**src/rtl/adma_desc_sequencer.sv**
```systemverilog
// adma_desc_sequencer
//   Walks an ADMA2 descriptor table one 64-bit descriptor at a time
//   (ST_STOP -> ST_FDS -> ST_CADR -> ST_TFR) and turns each tran
//   descriptor into a single transfer request for the data mover.
//
// Ports
//   CLK, RESET_n          clock, async active-low reset
//   start, stop_req       walk start pulse / host abort (abort wins)
//   adma_base_addr        first descriptor pointer
//   desc_rd_*             descriptor fetch handshake (req held until ack)
//   xfer_*                transfer launch pulse, buffer addr/len, done
//   adma_sys_addr         current descriptor pointer
//   busy                  not in ST_STOP
//   adma_error_int/state  sticky invalid-descriptor error and its state
//   dma_int               one-cycle pulse when an Int=1 descriptor retires
module adma_desc_sequencer #(
  parameter int ADDR_W = 32
) (
  input  logic              CLK,
  input  logic              RESET_n,
  input  logic              start,
  input  logic              stop_req,
  input  logic [ADDR_W-1:0] adma_base_addr,
  output logic              desc_rd_req,
  output logic [ADDR_W-1:0] desc_rd_addr,
  input  logic              desc_rd_ack,
  input  logic [63:0]       desc_rd_data,
  output logic              xfer_start,
  output logic [ADDR_W-1:0] xfer_addr,
  output logic [16:0]       xfer_len,
  input  logic              xfer_done,
  output logic [ADDR_W-1:0] adma_sys_addr,
  output logic              busy,
  output logic              adma_error_int,
  output logic [1:0]        adma_error_state,
  output logic              dma_int
);

  typedef enum logic [1:0] {
    ST_STOP = 2'b00,
    ST_FDS  = 2'b01,
    ST_CADR = 2'b10,
    ST_TFR  = 2'b11
  } state_t;

  localparam logic [1:0] ACT_TRAN = 2'b10;
  localparam logic [1:0] ACT_LINK = 2'b11;

  state_t              state_q, state_d;
  logic [ADDR_W-1:0]   ptr_q, ptr_d;
  // Only the decoded descriptor fields are kept.
  logic [31:0]         d_addr_q, d_addr_d;
  logic [15:0]         d_len_q, d_len_d;
  logic [1:0]          d_act_q, d_act_d;
  logic                d_int_q, d_int_d;
  logic                d_end_q, d_end_d;
  logic [ADDR_W-1:0]   xaddr_q, xaddr_d;
  logic [16:0]         xlen_q, xlen_d;
  logic                xstart_q, xstart_d;
  logic                rdreq_q, rdreq_d;
  logic                busy_q, busy_d;
  logic                err_q, err_d;
  logic [1:0]          errst_q, errst_d;
  logic                dint_q, dint_d;

  // Reserved descriptor bits carry no meaning here.
  logic                desc_unused;
  assign desc_unused = ^{desc_rd_data[15:6], desc_rd_data[3]};

  always_ff @(posedge CLK or negedge RESET_n) begin
    if (!RESET_n) begin
      state_q  <= ST_STOP;
      ptr_q    <= '0;
      d_addr_q <= '0;
      d_len_q  <= '0;
      d_act_q  <= '0;
      d_int_q  <= 1'b0;
      d_end_q  <= 1'b0;
      xaddr_q  <= '0;
      xlen_q   <= '0;
      xstart_q <= 1'b0;
      rdreq_q  <= 1'b0;
      busy_q   <= 1'b0;
      err_q    <= 1'b0;
      errst_q  <= 2'b00;
      dint_q   <= 1'b0;
    end else begin
      state_q  <= state_d;
      ptr_q    <= ptr_d;
      d_addr_q <= d_addr_d;
      d_len_q  <= d_len_d;
      d_act_q  <= d_act_d;
      d_int_q  <= d_int_d;
      d_end_q  <= d_end_d;
      xaddr_q  <= xaddr_d;
      xlen_q   <= xlen_d;
      xstart_q <= xstart_d;
      rdreq_q  <= rdreq_d;
      busy_q   <= busy_d;
      err_q    <= err_d;
      errst_q  <= errst_d;
      dint_q   <= dint_d;
    end
  end

  always_comb begin
    state_d  = state_q;
    ptr_d    = ptr_q;
    d_addr_d = d_addr_q;
    d_len_d  = d_len_q;
    d_act_d  = d_act_q;
    d_int_d  = d_int_q;
    d_end_d  = d_end_q;
    xaddr_d  = xaddr_q;
    xlen_d   = xlen_q;
    xstart_d = 1'b0;
    err_d    = err_q;
    errst_d  = errst_q;
    dint_d   = 1'b0;

    case (state_q)
      ST_STOP: begin
        if (start) begin
          ptr_d   = adma_base_addr;
          err_d   = 1'b0;
          errst_d = 2'b00;
          state_d = ST_FDS;
        end
      end
      ST_FDS: begin
        if (desc_rd_ack) begin
          d_addr_d = desc_rd_data[63:32];
          d_len_d  = desc_rd_data[31:16];
          d_act_d  = desc_rd_data[5:4];
          d_int_d  = desc_rd_data[2];
          d_end_d  = desc_rd_data[1];
          if (!desc_rd_data[0]) begin
            // Pointer stays on the faulty descriptor for software.
            err_d   = 1'b1;
            errst_d = 2'b01;
            state_d = ST_STOP;
          end else begin
            state_d = ST_CADR;
          end
        end
      end
      ST_CADR: begin
        if (d_act_q == ACT_TRAN) begin
          ptr_d    = ptr_q + ADDR_W'(8);
          xaddr_d  = ADDR_W'(d_addr_q);
          // Zero length encodes a full 64 KiB buffer.
          xlen_d   = (d_len_q == 16'h0) ? 17'h10000 : {1'b0, d_len_q};
          xstart_d = 1'b1;
          state_d  = ST_TFR;
        end else begin
          ptr_d   = (d_act_q == ACT_LINK) ? ADDR_W'(d_addr_q) : ptr_q + ADDR_W'(8);
          dint_d  = d_int_q;
          state_d = d_end_q ? ST_STOP : ST_FDS;
        end
      end
      ST_TFR: begin
        if (xfer_done) begin
          dint_d  = d_int_q;
          state_d = d_end_q ? ST_STOP : ST_FDS;
        end
      end
      default: state_d = ST_STOP;
    endcase

    // Abort overrides everything: no launch, no interrupt, no error.
    if (stop_req) begin
      state_d  = ST_STOP;
      xstart_d = 1'b0;
      dint_d   = 1'b0;
      err_d    = err_q;
      errst_d  = errst_q;
    end

    rdreq_d = (state_d == ST_FDS);
    busy_d  = (state_d != ST_STOP);
  end

  assign desc_rd_req      = rdreq_q;
  assign desc_rd_addr     = ptr_q;
  assign adma_sys_addr    = ptr_q;
  assign xfer_start       = xstart_q;
  assign xfer_addr        = xaddr_q;
  assign xfer_len         = xlen_q;
  assign busy             = busy_q;
  assign adma_error_int   = err_q;
  assign adma_error_state = errst_q;
  assign dma_int          = dint_q;

endmodule

```
**config.mk**
```make
export PLATFORM = ihp-sg13g2
export DESIGN_NAME = adma_desc_sequencer
export DESIGN_NICKNAME = d
export VERILOG_FILES = /design/src/rtl/adma_desc_sequencer.sv
export SDC_FILE = /design/constraint.sdc
export NUM_CORES = 1
export LEC_CHECK = 0
export BUFFER_PORTS_ARGS = -buffer_cell sg13g2_buf_2
export CAP_MARGIN = 20
export CORE_MARGIN = 20
export CORE_UTILIZATION = 52
export DETAILED_ROUTE_END_ITERATION = 16
export PLACE_DENSITY = 0.9
export SLEW_MARGIN = 5
export SYNTH_ARGS = -nofsm -noshare
export SYNTH_HDL_FRONTEND = slang
export SYNTH_SLANG_ARGS = --single-unit
```
**constraint.sdc**
```tcl
create_clock -name CLK -period 1.73 [get_ports CLK]
set_clock_uncertainty 0.2 [all_clocks]
set_input_delay 0.346 -clock CLK [delete_from_list [all_inputs] [get_ports CLK]]
set_output_delay 0.346 -clock CLK [all_outputs]
set_load 0.005 [all_outputs]
```
**ihp-sg13g2_excerpts/config.mk**
```make
# Excerpt of ihp-sg13g2/config.mk
# The design's config.mk overrides what is set with ?=.
export DONT_USE_CELLS += \
sg13g2_lgcp_1 \
sg13g2_sighold \
sg13g2_slgcp_1 \
sg13g2_dfrbp_2
export MIN_ROUTING_LAYER    ?= Metal2
export MAX_ROUTING_LAYER    ?= Metal5
```
**ihp-sg13g2_excerpts/tech.lef**
```lef
# Excerpt of ihp-sg13g2/lef/sg13g2_tech.lef
LAYER Metal1
  TYPE ROUTING ;
  DIRECTION HORIZONTAL ;
  PITCH 0.42 ;
  WIDTH 0.16 ;
END Metal1
LAYER Metal2
  TYPE ROUTING ;
  DIRECTION VERTICAL ;
  PITCH 0.48 ;
  WIDTH 0.20 ;
END Metal2
LAYER Metal3
  TYPE ROUTING ;
  DIRECTION HORIZONTAL ;
  PITCH 0.42 ;
  WIDTH 0.20 ;
END Metal3
LAYER Metal4
  TYPE ROUTING ;
  DIRECTION VERTICAL ;
  PITCH 0.48 ;
  WIDTH 0.20 ;
END Metal4
LAYER Metal5
  TYPE ROUTING ;
  DIRECTION HORIZONTAL ;
  PITCH 0.42 ;
  WIDTH 0.20 ;
END Metal5
# Excerpt of ihp-sg13g2/lef/sg13g2_stdcell.lef
SITE CoreSite
  CLASS CORE ;
  SIZE 0.48 BY 3.78 ;
END CoreSite
```
**ihp-sg13g2_excerpts/setRC.tcl**
```tcl
# Excerpt of ihp-sg13g2/setRC.tcl
# kohm/um and pF/um, for estimates until the routed wires are extracted.
set_layer_rc -layer Metal2 -resistance 2.53519E-03 -capacitance 1.69121E-04
set_layer_rc -layer Metal3 -resistance 1.54329E-03 -capacitance 1.82832E-04
set_layer_rc -layer Metal4 -resistance 6.31424E-04 -capacitance 1.66454E-04
set_layer_rc -layer Metal5 -resistance 6.84051E-04 -capacitance 8.57431E-05
set_wire_rc -signal -resistance 2.07259E-03 -capacitance 1.73072E-04
set_wire_rc -clock -resistance 2.48603E-03 -capacitance 1.44812E-04
```
**ihp-sg13g2_excerpts/cells.lib**
```liberty
/* Parts of the Liberty data used for synthesis and timing (excerpt, values as in the source).
   Cells: for some kinds of gate, the type with the most total area after synthesis (run 1). It also
   covers part of the worst setup path after layout (run 1). Delay tables are given for some arcs of
   that path, cut to the rows and columns near its slews and loads. Everything else is left out. */
/* ihp-sg13g2/lib/sg13g2_stdcell_typ_1p20V_25C.lib */
library (sg13g2_stdcell_typ_1p20V_25C) {
  delay_model : table_lookup;
  capacitive_load_unit (1,pf);
  leakage_power_unit : "1pW";
  time_unit : "1ns";
  voltage_unit : "1V";
  input_threshold_pct_fall : 50;
  input_threshold_pct_rise : 50;
  nom_temperature : 25;
  nom_voltage : 1.2;
  output_threshold_pct_fall : 50;
  output_threshold_pct_rise : 50;
  slew_lower_threshold_pct_fall : 20;
  slew_lower_threshold_pct_rise : 20;
  slew_upper_threshold_pct_fall : 80;
  slew_upper_threshold_pct_rise : 80;
  operating_conditions (sg13g2_stdcell_typ_1p20V_25C) {
    process : 1;
    temperature : 25;
    voltage : 1.2;
  }
  lu_table_template (TIMING_DELAY_7x7ds1) {
    variable_1 : input_net_transition;
    variable_2 : total_output_net_capacitance;
  }
  cell (sg13g2_buf_1) {
    area : 7.2576;
    cell_leakage_power : 110.317;
    pin (X) {
      direction : "output";
      function : "A";
    }
    pin (A) {
      direction : "input";
      capacitance : 0.00226339;
    }
  }
  cell (sg13g2_dfrbpq_1) {
    area : 48.9888;
    cell_leakage_power : 510.516;
    pin (Q) {
      direction : "output";
      function : "IQ";
      timing () {
        related_pin : "CLK";
        timing_sense : non_unate;
        timing_type : rising_edge;
        cell_rise (TIMING_DELAY_7x7ds1) {
          index_1 ("0.0186, 0.0966");
          index_2 ("0.0234, 0.039");
          values ( \
            "0.221556, 0.264872", \
            "0.259702, 0.303134" \
          );
        }
      }
    }
    pin (CLK) {
      direction : "input";
      capacitance : 0.00276968;
    }
    pin (D) {
      direction : "input";
      capacitance : 0.00141962;
    }
    pin (RESET_B) {
      direction : "input";
      capacitance : 0.00508666;
    }
    ff (IQ,IQN) {
      clear : "RESET_B'";
      clocked_on : "CLK";
      next_state : "D";
    }
  }
  cell (sg13g2_mux2_1) {
    area : 18.144;
    cell_leakage_power : 246.339;
    pin (X) {
      direction : "output";
      function : "(!S*A0)+(S*A1)";
    }
    pin (A0) {
      direction : "input";
      capacitance : 0.00278055;
    }
    pin (A1) {
      direction : "input";
      capacitance : 0.00288461;
    }
    pin (S) {
      direction : "input";
      capacitance : 0.00505031;
    }
  }
  cell (sg13g2_nand3_1) {
    area : 9.072;
    pin (Y) {
      direction : "output";
      function : "!(A*B*C)";
      timing () {
        related_pin : "A";
        timing_sense : negative_unate;
        timing_type : combinational;
        cell_fall (TIMING_DELAY_7x7ds1) {
          index_1 ("0.0966, 0.174");
          index_2 ("0.001, 0.0234");
          values ( \
            "0.0694206, 0.217081", \
            "0.0856332, 0.252329" \
          );
        }
      }
    }
    pin (A) {
      direction : "input";
      capacitance : 0.00287977;
    }
    pin (B) {
      direction : "input";
      capacitance : 0.00300949;
    }
    pin (C) {
      direction : "input";
      capacitance : 0.00297917;
    }
  }
  cell (sg13g2_nand4_1) {
    area : 10.8864;
    pin (Y) {
      direction : "output";
      function : "!(A*B*C*D)";
      timing () {
        related_pin : "C";
        timing_sense : negative_unate;
        timing_type : combinational;
        cell_fall (TIMING_DELAY_7x7ds1) {
          index_1 ("0.0966, 0.174");
          index_2 ("0.001, 0.0234, 0.039");
          values ( \
            "0.10484, 0.287102, 0.410026", \
            "0.122763, 0.31317, 0.436788" \
          );
        }
      }
      timing () {
        related_pin : "D";
        timing_sense : negative_unate;
        timing_type : combinational;
        cell_rise (TIMING_DELAY_7x7ds1) {
          index_1 ("0.0186, 0.0966");
          index_2 ("0.001, 0.0234, 0.039");
          values ( \
            "0.0341768, 0.100116, 0.144279", \
            "0.0675785, 0.143957, 0.188561" \
          );
        }
      }
    }
    pin (A) {
      direction : "input";
      capacitance : 0.00287103;
    }
    pin (B) {
      direction : "input";
      capacitance : 0.00301034;
    }
    pin (C) {
      direction : "input";
      capacitance : 0.00302907;
    }
    pin (D) {
      direction : "input";
      capacitance : 0.00299934;
    }
  }
  cell (sg13g2_nor4_2) {
    area : 21.7728;
    pin (Y) {
      direction : "output";
      function : "!(A+B+C+D)";
      timing () {
        related_pin : "B";
        timing_sense : negative_unate;
        timing_type : combinational;
        cell_rise (TIMING_DELAY_7x7ds1) {
          index_1 ("0.0966, 0.174");
          index_2 ("0.001, 0.0468, 0.078");
          values ( \
            "0.131772, 0.407908, 0.592791", \
            "0.148284, 0.429142, 0.614416" \
          );
        }
      }
    }
    pin (A) {
      direction : "input";
      capacitance : 0.00575888;
    }
    pin (B) {
      direction : "input";
      capacitance : 0.00571716;
    }
    pin (C) {
      direction : "input";
      capacitance : 0.00567206;
    }
    pin (D) {
      direction : "input";
      capacitance : 0.00553397;
    }
  }
  cell (sg13g2_o21ai_1) {
    area : 9.072;
    cell_leakage_power : 126.64;
    pin (Y) {
      direction : "output";
      function : "!((A1+A2)*B1)";
    }
    pin (A1) {
      direction : "input";
      capacitance : 0.00337155;
    }
    pin (A2) {
      direction : "input";
      capacitance : 0.0033406;
    }
    pin (B1) {
      direction : "input";
      capacitance : 0.00320963;
    }
  }
  cell (sg13g2_or4_1) {
    area : 14.5152;
    pin (X) {
      direction : "output";
      function : "(A+B+C+D)";
      timing () {
        related_pin : "B";
        timing_sense : positive_unate;
        timing_type : combinational;
        cell_fall (TIMING_DELAY_7x7ds1) {
          index_1 ("0.0966, 0.174, 0.3294");
          index_2 ("0.001, 0.0234");
          values ( \
            "0.207851, 0.294941", \
            "0.227657, 0.315357", \
            "0.258387, 0.349032" \
          );
        }
      }
    }
    pin (A) {
      direction : "input";
      capacitance : 0.00258785;
    }
    pin (B) {
      direction : "input";
      capacitance : 0.00249715;
    }
    pin (C) {
      direction : "input";
      capacitance : 0.00246439;
    }
    pin (D) {
      direction : "input";
      capacitance : 0.00238229;
    }
  }
}
```
* Cells and area after synthesis (run 1), for the excerpt's cell types *
cells by type
  library cell      number  area of all instances (µm²)
  dfrbpq_1          140     6858.4
  mux2_1            99      1796.3
  buf_1             65      471.7
  o21ai_1           38      344.7
  nand3_1           24      217.7
  nand4_1           17      185.1
  or4_1             3       43.5
  nor4_2            1       21.8
  other types (23)  214     1998.6
  total             601     11937.9

* Slew, load and delay along the final worst setup path (run 1) *
Extracted parasitics: loads include the wires, and delays are computed at the effective capacitance, not at the whole load.

launch
  path kind = flip-flop to flip-flop
  launch clock arrival = 0.3586 ns

arc by arc
  library cell  arc     edge in and out  wire delay to the input (ns)  input slew (ns)  fanout  load (pF)  cell delay (ns)
  dfrbpq_1      CLK->Q  rise->rise       0.0000                        0.0248           7       0.0375     0.2633
  nand3_1       A->Y    rise->fall       0.0007                        0.1572           2       0.0167     0.1961
  nor4_2        B->Y    fall->rise       0.0003                        0.1735           2       0.0106     0.2073
  nand4_1       C->Y    rise->fall       0.0002                        0.1612           6       0.0227     0.3025
  or4_1         B->X    fall->fall       0.0004                        0.2771           1       0.0052     0.2650
  nand4_1       D->Y    fall->rise       0.0001                        0.0505           1       0.0030     0.0540

at the end point
  arrival = 1.6484 ns
  required time = 1.7788 ns
  setup slack = 0.1304 ns

==> results.tsv, run 1 <==
stage	metric	value	unit
setup_path	crit end category	register	
clocking	clock latency on the worst-skew pair	0.37	ns
power_and_ir_drop	Power per Cell Area	676.7	mW/mm2
hold_path	worst min-delay path class	in2reg	
routing	Vias	6079	
routing	WL/cell	33.78	um
grt	initial antenna violation count	0	
synthesis	Yosys cell types	31	
synthesis	synthesized area per cell	19.86	um2
floorplan	Die Area	0.03668	mm2
setup_path	FF-to-FF End	adma_sys_addr[31]	
power_and_ir_drop	leakage power total	522.3	nW
setup_path	flop-to-flop setup slack	0.13	ns
clocking	Inserted Clock Buffers	49	
clocking	clk slew on worst S/H paths	0.02	ns
setup_path	R2R cell count	5	
setup_path	startpoint types	register	
clocking	CTS max path bufs	3	
synthesis	area share of the largest cell type after synthesis	0.5745	
timing	RSZ-0062 raised after global routing	no	
timing	Slew @ Worst Pin	0.2771	ns
synthesis	Primary FF master, synth	dfrbpq_1	
timing	Final Hold Viols	0	
timing	Achievable Freq	625.2	MHz
setup_path	Arrival @ worst endpoint	1.65	ns
grt	pin count of the biggest net entering global routing	17	
floorplan	I/O pin cnt	222	
place	number of I/O port buffers	209	
run_status	failing checks	max-fanout violations	
grt	first-pass GRT wire length	47190	um
routing	Routed Antenna Nets	0	
hold_path	worst hold start	adma_base_addr[3]	
routing	iteration count of the initial detailed-routing pass	4	
synthesis	largest family of logic cells by synthesized area	multiplexers	
grt	GR Util All Layers	0.1162	
timing	slew margin rel.	0.8895	
place	gpl congestion	0.5896	
timing	max-fanout violation count	1	
synthesis	Yosys Warn Count	1	
synthesis	count leader, synth	dfrbpq_1	
floorplan	Starting Density	0.5356	
timing	Setup TNS	0	ns
synthesis	area leader, netlist	dfrbpq_1	
layout	Antenna Cells	0	
place	worst slack, placed	0.1295	ns
layout	Fillers	864	
layout	Layout area overhead	38.63	%
floorplan	DIE HEIGHT	191.5	um
floorplan	FP Rows	39	
setup_path	Critical Path Sink	adma_sys_addr[31]	
setup_path	CP Max Fanout	7	
layout	layout cell share with drive strength beyond 1	0.2896	
floorplan	Core Box Area	0.02229	mm2
timing	final setup margin	0.1304	ns
power_and_ir_drop	Peak VDD IR	0.007687	V
job	number of max-cap violations	0	
timing	Period Utilization, post-route	0.9246	
place	Post-DP HPWL	22530	um
routing	drc violations	0	
setup_path	Req. time, crit path	1.78	ns
synthesis	multiplexer area fraction after synthesis	0.1505	
synthesis	Seq/Total Area, Yosys	0.5745	
synthesis	post-synthesis xor/xnor area fraction	0.002432	
synthesis	#FFs+latches synth	140	
synthesis	simple-gate area share of the yosys netlist	0.1283	
clocking	CTS root buffer	buf_8	
grt	vias in the first global route	6054	
timing	crit path time final	1.600	ns
synthesis	Synth Cell Area	0.01194	mm2
floorplan	Die Span X	191.5	um
setup_path	WS Path Type	reg2reg	
run_status	outcome	finished, violations left	
synthesis	Compound-Gate Fraction of Synth Area	0.08641	
clocking	CTS tree	built	
timing	endpoints failing setup	0	
grt	global route total overflow	0	
routing	initial drt markers	372	
routing	drt total wl	32200	um
layout	nets@finish	1045	
synthesis	most frequent cells after synthesis	dfrbpq_1 (140), mux2_1 (99), buf_1 (65), o21ai_1 (38), nand2_1 (31)	
setup_path	Critical Path Start	adma_sys_addr[4]	
synthesis	Post-Syn Instances	601	
synthesis	Mapped Nets	703	
routing	Via density	6.379	
floorplan	Well Taps	0	
clocking	# H-tree levels	5	
timing	max-slew violation count	0	
clocking	CTS Sinks	140	
synthesis	top cells by area, synth	dfrbpq_1 (57%), mux2_1 (15%), buf_1 (4.0%), o21ai_1 (2.9%), a22oi_1 (2.1%)	
setup_path	worst r2r src	adma_sys_addr[4]	
[per-layer routing]
metal	track usage	wire length, um
Metal3	0.1668	13160
Metal2	0.3115	17330
Metal4	0.004179	1681
Metal5	0	29
[worst min path at each step]
stage / endpoint / cells past startpoint
floorplan: dma_int / 2
finish: adma_sys_addr[3] / 3
detailed placement: xfer_addr[6] / 2
global route: dma_int / 3
CTS: dma_int / 3
global placement: xfer_len[16] / 2
[worst max-delay path, stage by stage, from the launching register on]
cell and delay [ns]:
dfrbpq_1 0.26, nand3_1 0.20, nor4_2 0.21, nand4_1 0.30, or4_1 0.26, nand4_1 0.05
[cells by family after synthesis]
logic type,count (synthesis)
xor+xnor,2
buf+inv,93
simple gates,165
compound gates,101
flops,140
other cells,1
mux,99
[placed cells by master (no fill, tap or decap), types with 5 or more instances in the layout]
| cell | synthesis | layout |
|---|---|---|
| nor4_1 | 6 | 6 |
| dfrbpq_1 | 140 | 140 |
| buf_1 | 65 | 80 |
| a21oi_1 | 25 | 25 |
| a22oi_1 | 23 | 23 |
| and3_1 | 5 | 5 |
| nand4_1 | 17 | 17 |
| mux2_1 | 99 | 99 |
| nor2_1 | 29 | 29 |
| inv_1 | 20 | 32 |
| o21ai_1 | 38 | 38 |
| nand2b_1 | 7 | 7 |
| or3_1 | 6 | 6 |
| nor3_1 | 8 | 8 |
| and2_1 | 10 | 10 |
| buf_2 | 4 | 222 |
| nor2b_1 | 8 | 8 |
| nand2_1 | 31 | 31 |
| dlygate4sd3_1 | 0 | 58 |
| nand3_1 | 24 | 24 |
| buf_8 | 1 | 35 |
| a221oi_1 | 11 | 11 |
| buf_16 | 0 | 16 |
[timing repair]
item	CTS	global route
resized for setup	0	0
hold buffers	58	0
setup buffers	0	0
hold endpoints to repair	62	0
[area by class of cell]
type	instances	area, um2	area share
sequential	140	6858	0.4144
tie	1	7.258	0.0004385
clock inverter	12	65.32	0.003946
inverter	20	108.9	0.006577
multi-input combinational	367	4389	0.2652
timing repair buffer	364	3618	0.2186
clock buffer	49	1504	0.09088
[where the power goes]
group	internal, mW	switching [mW]
logic	0.827	0.600
registers	5.36	0.440
clock network	2.76	1.21
total	8.95	2.25
[per-stage QoR]
stage | total power [mW] | std cells | instance area (um2) | utilization | hold WS (ns)
floorplan | 6.324 | 601 | 11940 | - | 0.05705
global placement | 7.043 | 834 | 14030 | 0.6296 | 0.07147
detailed placement | 7.112 | 834 | 14030 | 0.6296 | 0.07798
CTS | 11.14 | 953 | 16550 | 0.7425 | 0.006057
global route | 11.55 | 953 | 16550 | 0.7425 | 0.01536
finish | 11.20 | 953 | 16550 | 0.7425 | 0.02212
[state kept, by name (all words and copies together), names as in the netlist, 2 cells and up]
signal         flops
adma_sys_addr     32
d_act_q            2
d_addr_q          32
d_len_q           16
state_q            2
xfer_addr         32
xfer_len          17
No activity file was read; power rests on OpenSTA's default activity.
==> run 2: changes to the inputs <==
Settings changed: CORE_UTILIZATION 52 to 53, CTS_BUF_LIST set to sg13g2_buf_8, PLACE_DENSITY 0.9 to 0.91, SLEW_MARGIN 5 to 30.
==> run 2 against run 1 <==
The run still ends with max-fanout violations unresolved. Final area is 7.8% lower. Via count is 9.2% lower. Sequential power hardly changed. First-iteration DRC count is 13% lower. Non-clock buffer count is 58 lower. Sequential share of layout area is 3.5 points higher. Wire length is 10% lower. Critical endpoint is now adma_sys_addr[30].
==> results.tsv, run 2 (synthesized netlist as in run 1, its figures left out) <==
stage	metric	value	unit
setup_path	WP depth	6	
setup_path	R2R cell count	6	
power_and_ir_drop	Peak VDD IR	0.01464	V
routing	WL/cell	32.22	um
timing	endpoints failing setup	0	
setup_path	CP Max Fanout	6	
layout	layout cell share with drive strength beyond 1	0.3106	
routing	Vias	5522	
setup_path	worst path bufs/invs	1	
clocking	clock latency on the worst-skew pair	0.30	ns
clocking	CTS Hold Bufs	0	
setup_path	FF-to-FF End	adma_sys_addr[30]	
grt	GR Util All Layers	0.1044	
hold_path	worst min-delay path class	in2reg	
grt	global route total overflow	0	
timing	max-slew violation count	0	
routing	Routed Antenna Nets	0	
timing	max-fanout violation count	1	
clocking	Inserted Clock Buffers	49	
place	gpl congestion	0.6031	
timing	RSZ-0062 raised after global routing	yes	
setup_path	critical-path cell list	nand3_1 > nor4_2 > nand4_1 > buf_1 > nand3_1 > nand4_1	
timing	Slew @ Worst Pin	0.3206	ns
routing	drc violations	0	
floorplan	Die Area	0.03613	mm2
timing	Achievable Freq	605.8	MHz
routing	Via density	6.170	
run_status	failing checks	max-fanout violations	
clocking	CTS root buffer	buf_8	
floorplan	Well Taps	0	
place	Placed Cells incl. Taps	834	
setup_path	WS Path Type	reg2reg	
floorplan	Starting Density	0.5550	
power_and_ir_drop	total power draw	10.24	mW
routing	wl on Metal2	14610	um
setup_path	startpoint types	register	
run_status	outcome	finished, violations left	
timing	crit path time final	1.651	ns
floorplan	DIE HEIGHT	190.1	um
layout	Fillers	915	
place	Post-DP HPWL	22820	um
power_and_ir_drop	Power per Cell Area	670.6	mW/mm2
timing	Period Utilization, post-route	0.9541	
floorplan	I/O pin cnt	222	
floorplan	FP Rows	38	
hold_path	hold path depth	2	
place	number of I/O port buffers	209	
timing	Final Hold Viols	0	
floorplan	Die Span X	190.1	um
layout	fin cells	895	
setup_path	CP delay by family, top	simple AND/OR/NAND/NOR gates	
clocking	CTS Sinks	140	
setup_path	Req. time, crit path	1.68	ns
layout	most frequent cells in the layout	buf_2 (221), dfrbpq_1 (140), mux2_1 (99)	
hold_path	worst hold start	stop_req	
timing	Setup TNS	0	ns
hold_path	Hold Path End	busy	
setup_path	Crit-path slowest cell	dfrbpq_1	
clocking	clk slew on worst S/H paths	0.03	ns
grt	pin count of the biggest net entering global routing	17	
timing	slew margin rel.	0.8722	
layout	Layout area overhead	27.84	%
job	number of max-cap violations	0	
layout	nets@finish	987	
grt	vias in the first global route	5687	
routing	DR WL Metal3	13200	um
routing	iteration count of the initial detailed-routing pass	5	
grt	first-pass GRT wire length	42380	um
routing	Metal4 wire length	1035	um
floorplan	Core Box Area	0.02151	mm2
layout	Antenna Cells	0	
power_and_ir_drop	leakage power total	519.2	nW
layout	most common cell after layout, fill and taps aside	buf_2	
routing	initial drt markers	323	
setup_path	crit end category	register	
clocking	# H-tree levels	5	
routing	drt total wl	28840	um
clocking	CTS tree	built	
clocking	CTS max path bufs	3	
setup_path	Arrival @ worst endpoint	1.60	ns
place	Post-DP Area	0.01403	mm2
setup_path	CP peak stage delay	0.26	ns
grt	initial antenna violation count	0	
setup_path	worst r2r src	adma_sys_addr[12]	
setup_path	flop-to-flop setup slack	0.08	ns
layout	Final Cell Area	0.01526	mm2
==> run 2: what timing repair did <==
| item | in CTS | in global routing |
|---|---|---|
| setup endpoints to repair | 0 | 4 |
| setup buffers | 0 | 0 |
| resized for setup | 0 | 2 |
==> run 2: worst register-to-register path, stage delays in order (launching register included) <==
cell	delay, ns
dfrbpq_1	0.26
nand3_1	0.25
nor4_2	0.20
nand4_1	0.24
buf_1	0.15
nand3_1	0.06
nand4_1	0.14
==> run 2: per-layer routing <==
| layer | vias to the layer above | share of wire | global-route usage |
|---|---|---|---|
| Metal5 | - | 0 | 0 |
| Metal1 | 2814 | - | - |
| Metal2 | 2516 | 0.51 | 0.2583 |
| Metal3 | 192 | 0.46 | 0.1679 |
| Metal4 | 0 | 0.036 | 0.001855 |
==> run 2: area by class of cell <==
| class | instances | area (um2) | area share |
|---|---|---|---|
| Multi-Input combinational cell | 367 | 4400 | 0.2883 |
| Inverter | 20 | 108.9 | 0.007133 |
| Sequential cell | 140 | 6858 | 0.4494 |
| Timing Repair Buffer | 306 | 2667 | 0.1748 |
| Clock inverter | 12 | 65.32 | 0.004280 |
| Clock buffer | 49 | 1156 | 0.07573 |
| Tie cell | 1 | 7.258 | 0.0004755 |
==> run 2: worst max path at each step <==
| stage | start | to | slack [ns] |
|---|---|---|---|
| floorplan | adma_sys_addr[3] | adma_sys_addr[31] | 0.16 |
| global placement | adma_sys_addr[12] | adma_sys_addr[19] | 0.18 |
| detailed placement | adma_sys_addr[5] | adma_sys_addr[14] | 0.14 |
| CTS | adma_sys_addr[5] | adma_sys_addr[14] | 0.12 |
| global route | adma_sys_addr[12] | adma_sys_addr[19] | -0.008 |
| finish | adma_sys_addr[12] | adma_sys_addr[30] | 0.08 |
==> run 2: metrics by stage <==
stage,util,setup slack [ns],hold WS [ns]
floorplan,-,0.1643,0.05705
global placement,0.6519,0.1773,0.07246
detailed placement,0.6522,0.1352,0.07800
CTS,0.7090,0.1184,0.01847
global route,0.7095,-0.008483,0.009870
finish,0.7095,0.07936,0.02335
==> run 2: where the power goes <==
group	internal, mW	switching, mW
sequential	5.36	0.409
combinational	0.759	0.555
clock	2.09	1.06
==> run 3: changes to the inputs <==
--- a/config.mk
+++ b/config.mk
@@ -9,8 +9,8 @@
 export CAP_MARGIN = 20
 export CORE_MARGIN = 20
-export CORE_UTILIZATION = 53
+export CORE_UTILIZATION = 57
 export CTS_BUF_LIST = sg13g2_buf_8
 export DETAILED_ROUTE_END_ITERATION = 16
-export PLACE_DENSITY = 0.91
+export PLACE_DENSITY = 0.95
 export SLEW_MARGIN = 30
 export SYNTH_ARGS = -nofsm -noshare
==> constraint.sdc (replaced) <==
create_clock -name CLK -period 2 [get_ports CLK]
set_clock_uncertainty 0.2 [all_clocks]
set_input_delay 0.4 -clock CLK [delete_from_list [all_inputs] [get_ports CLK]]
set_output_delay 0.4 -clock CLK [all_outputs]
set_load 0.01 [all_outputs]
==> run 3 against run 2 <==
The run still ends with max-fanout violations unresolved. Core utilization up 3.7 points. Worst hold slack better by 0.065 ns. Die area down 5.6%. Flip-flop and latch count unchanged. Combinational power down 7%. Clock power down 13%. Final area down 1.2%. Wire length up 3.5%. Total power down 12%. Largest power group unchanged.
==> results.tsv, run 3 (synthesized netlist as in run 1, its figures left out) <==
stage	metric	value	unit
floorplan	Die Span X	184.7	um
clocking	CTS Hold Bufs	0	
setup_path	Req. time, crit path	1.98	ns
layout	fin cells	876	
clocking	total setup buffers inserted after CTS	0	
clocking	Inserted Clock Buffers	49	
timing	max-slew violation count	0	
power_and_ir_drop	Peak VDD IR	0.009958	V
setup_path	Arrival @ worst endpoint	1.77	ns
floorplan	I/O pin cnt	222	
job	number of max-cap violations	0	
setup_path	R2R cell count	6	
layout	Antenna Cells	0	
setup_path	CP peak stage delay	0.35	ns
timing	RSZ-0062 raised after global routing	no	
power_and_ir_drop	Power per Cell Area	595.1	mW/mm2
timing	Period Utilization, post-route	0.8945	
setup_path	worst path bufs/invs	1	
clocking	post_cts resized	0	
clocking	clock latency on the worst-skew pair	0.30	ns
clocking	CTS tree	built	
power_and_ir_drop	P_sw	1.883	mW
timing	Slew @ Worst Pin	0.3987	ns
power_and_ir_drop	Comb power frac	0.136	
setup_path	Crit-path slowest cell	nor2b_1	
timing	endpoints failing setup	0	
timing	crit path time final	1.789	ns
grt	initial antenna violation count	0	
layout	nets@finish	968	
routing	Via density	6.580	
floorplan	Core Box Area	0.02021	mm2
clocking	# H-tree levels	5	
power_and_ir_drop	power share of the clock group	0.304	
timing	Achievable Freq	559.0	MHz
place	gpl congestion	0.5931	
floorplan	Die Area	0.03412	mm2
floorplan	DIE HEIGHT	184.7	um
routing	drc violations	0	
grt	GR Util All Layers	0.1151	
floorplan	Starting Density	0.5908	
layout	Layout area overhead	26.31	%
place	Post-DP HPWL	22950	um
setup_path	critical-path cell list	nor2b_1 > nand2_1 > buf_1 > o21ai_1 > nand2_1 > nand4_1	
timing	max-fanout violation count	1	
grt	pin count of the biggest net entering global routing	17	
clocking	CTS Sinks	140	
layout	fin util	0.7463	
power_and_ir_drop	leakage power total	460.3	nW
run_status	failing checks	max-fanout violations	
layout	most frequent cells in the layout	buf_2 (215), dfrbpq_1 (140), mux2_1 (99)	
place	number of I/O port buffers	209	
routing	Vias	5764	
clocking	CTS max path bufs	3	
routing	drt total wl	29840	um
clocking	clk slew on worst S/H paths	0.03	ns
grt	global route total overflow	0	
grt	vias in the first global route	5779	
routing	Routed Antenna Nets	0	
routing	iteration count of the initial detailed-routing pass	5	
setup_path	WS Path Type	reg2reg	
routing	WL/cell	34.07	um
setup_path	crit end category	register	
hold_path	hold path depth	2	
power_and_ir_drop	sequential share of power	0.559	
routing	initial drt markers	458	
setup_path	CP Max Fanout	8	
setup_path	CP delay by family, top	simple AND/OR/NAND/NOR gates	
clocking	CTS root buffer	buf_8	
setup_path	WP depth	6	
place	Placed Cells incl. Taps	815	
layout	layout cell share with drive strength beyond 1	0.3059	
timing	slew margin rel.	0.8410	
power_and_ir_drop	internal power	7.090	mW
layout	most common cell after layout, fill and taps aside	buf_2	
power_and_ir_drop	switching fraction of total power	0.2099	
power_and_ir_drop	total power draw	8.974	mW
floorplan	FP Rows	37	
grt	first-pass GRT wire length	43770	um
hold_path	worst min-delay path class	in2reg	
setup_path	most frequent cell on the critical path	nand2_1	
run_status	outcome	finished, violations left	
setup_path	startpoint types	register	
floorplan	Well Taps	0	
timing	Setup TNS	0	ns
timing	Final Hold Viols	0	
==> run 3: changes by cell type in the layout (fill, tap and decap cells not counted), sizes merged <==
cell	change
buf	-19
==> run 3: worst paths after layout <==
path | from | to | slack, ns
worst max-delay path | state_q[1] | adma_sys_addr[30] | 0.21
worst min-delay path | stop_req | xfer_start | 0.09
worst max register to register | state_q[1] | adma_sys_addr[30] | 0.21
worst min register to register | d_int_q | dma_int | 0.09
max in group asynchronous | RESET_n | xfer_len[1] | 0.93
min in group asynchronous | RESET_n | xfer_len[0] | 0.30
==> run 3: power groups by stage <==
stage               clock (mW)  sequential (mW)  combinational [mW]
floorplan                    0             4.97               0.587
global placement             0             4.99                1.16
detailed placement           0             5.03                1.21
CTS                       2.74             5.02                1.23
global route              2.88             5.07                1.32
finish                    2.73             5.02                1.22
==> run 3: layout make-up <==
| cell class | instances | area (um2) |
|---|---|---|
| flip-flops and latches | 140 | 6858 |
| fillers | 769 | 5127 |
| multi-input cells | 367 | 4389 |
| repair buffers | 287 | 2495 |
| clock buffers | 49 | 1156 |
| inverters | 20 | 108.9 |
| clock inverters | 12 | 65.32 |
| tie cells | 1 | 7.258 |
==> run 3: layer usage <==
metal   wire (um)  track usage  up-vias
Metal1          -            -     2780
Metal2      15310       0.2981     2726
Metal3      13170       0.1746      251
Metal4       1333     0.002258        7
Metal5         26            0        -
==> run 3: through the flow <==
stage	hold slack [ns]	worst slack (ns)	instance area, um2
after global routing	0.06232	0.1034	15080
after CTS	0.07361	0.2335	15080
final	0.08837	0.2109	15080
after global placement	0.07316	0.3279	13860
after detailed placement	0.08995	0.2613	13860
after floorplan	0.05705	0.4090	11940
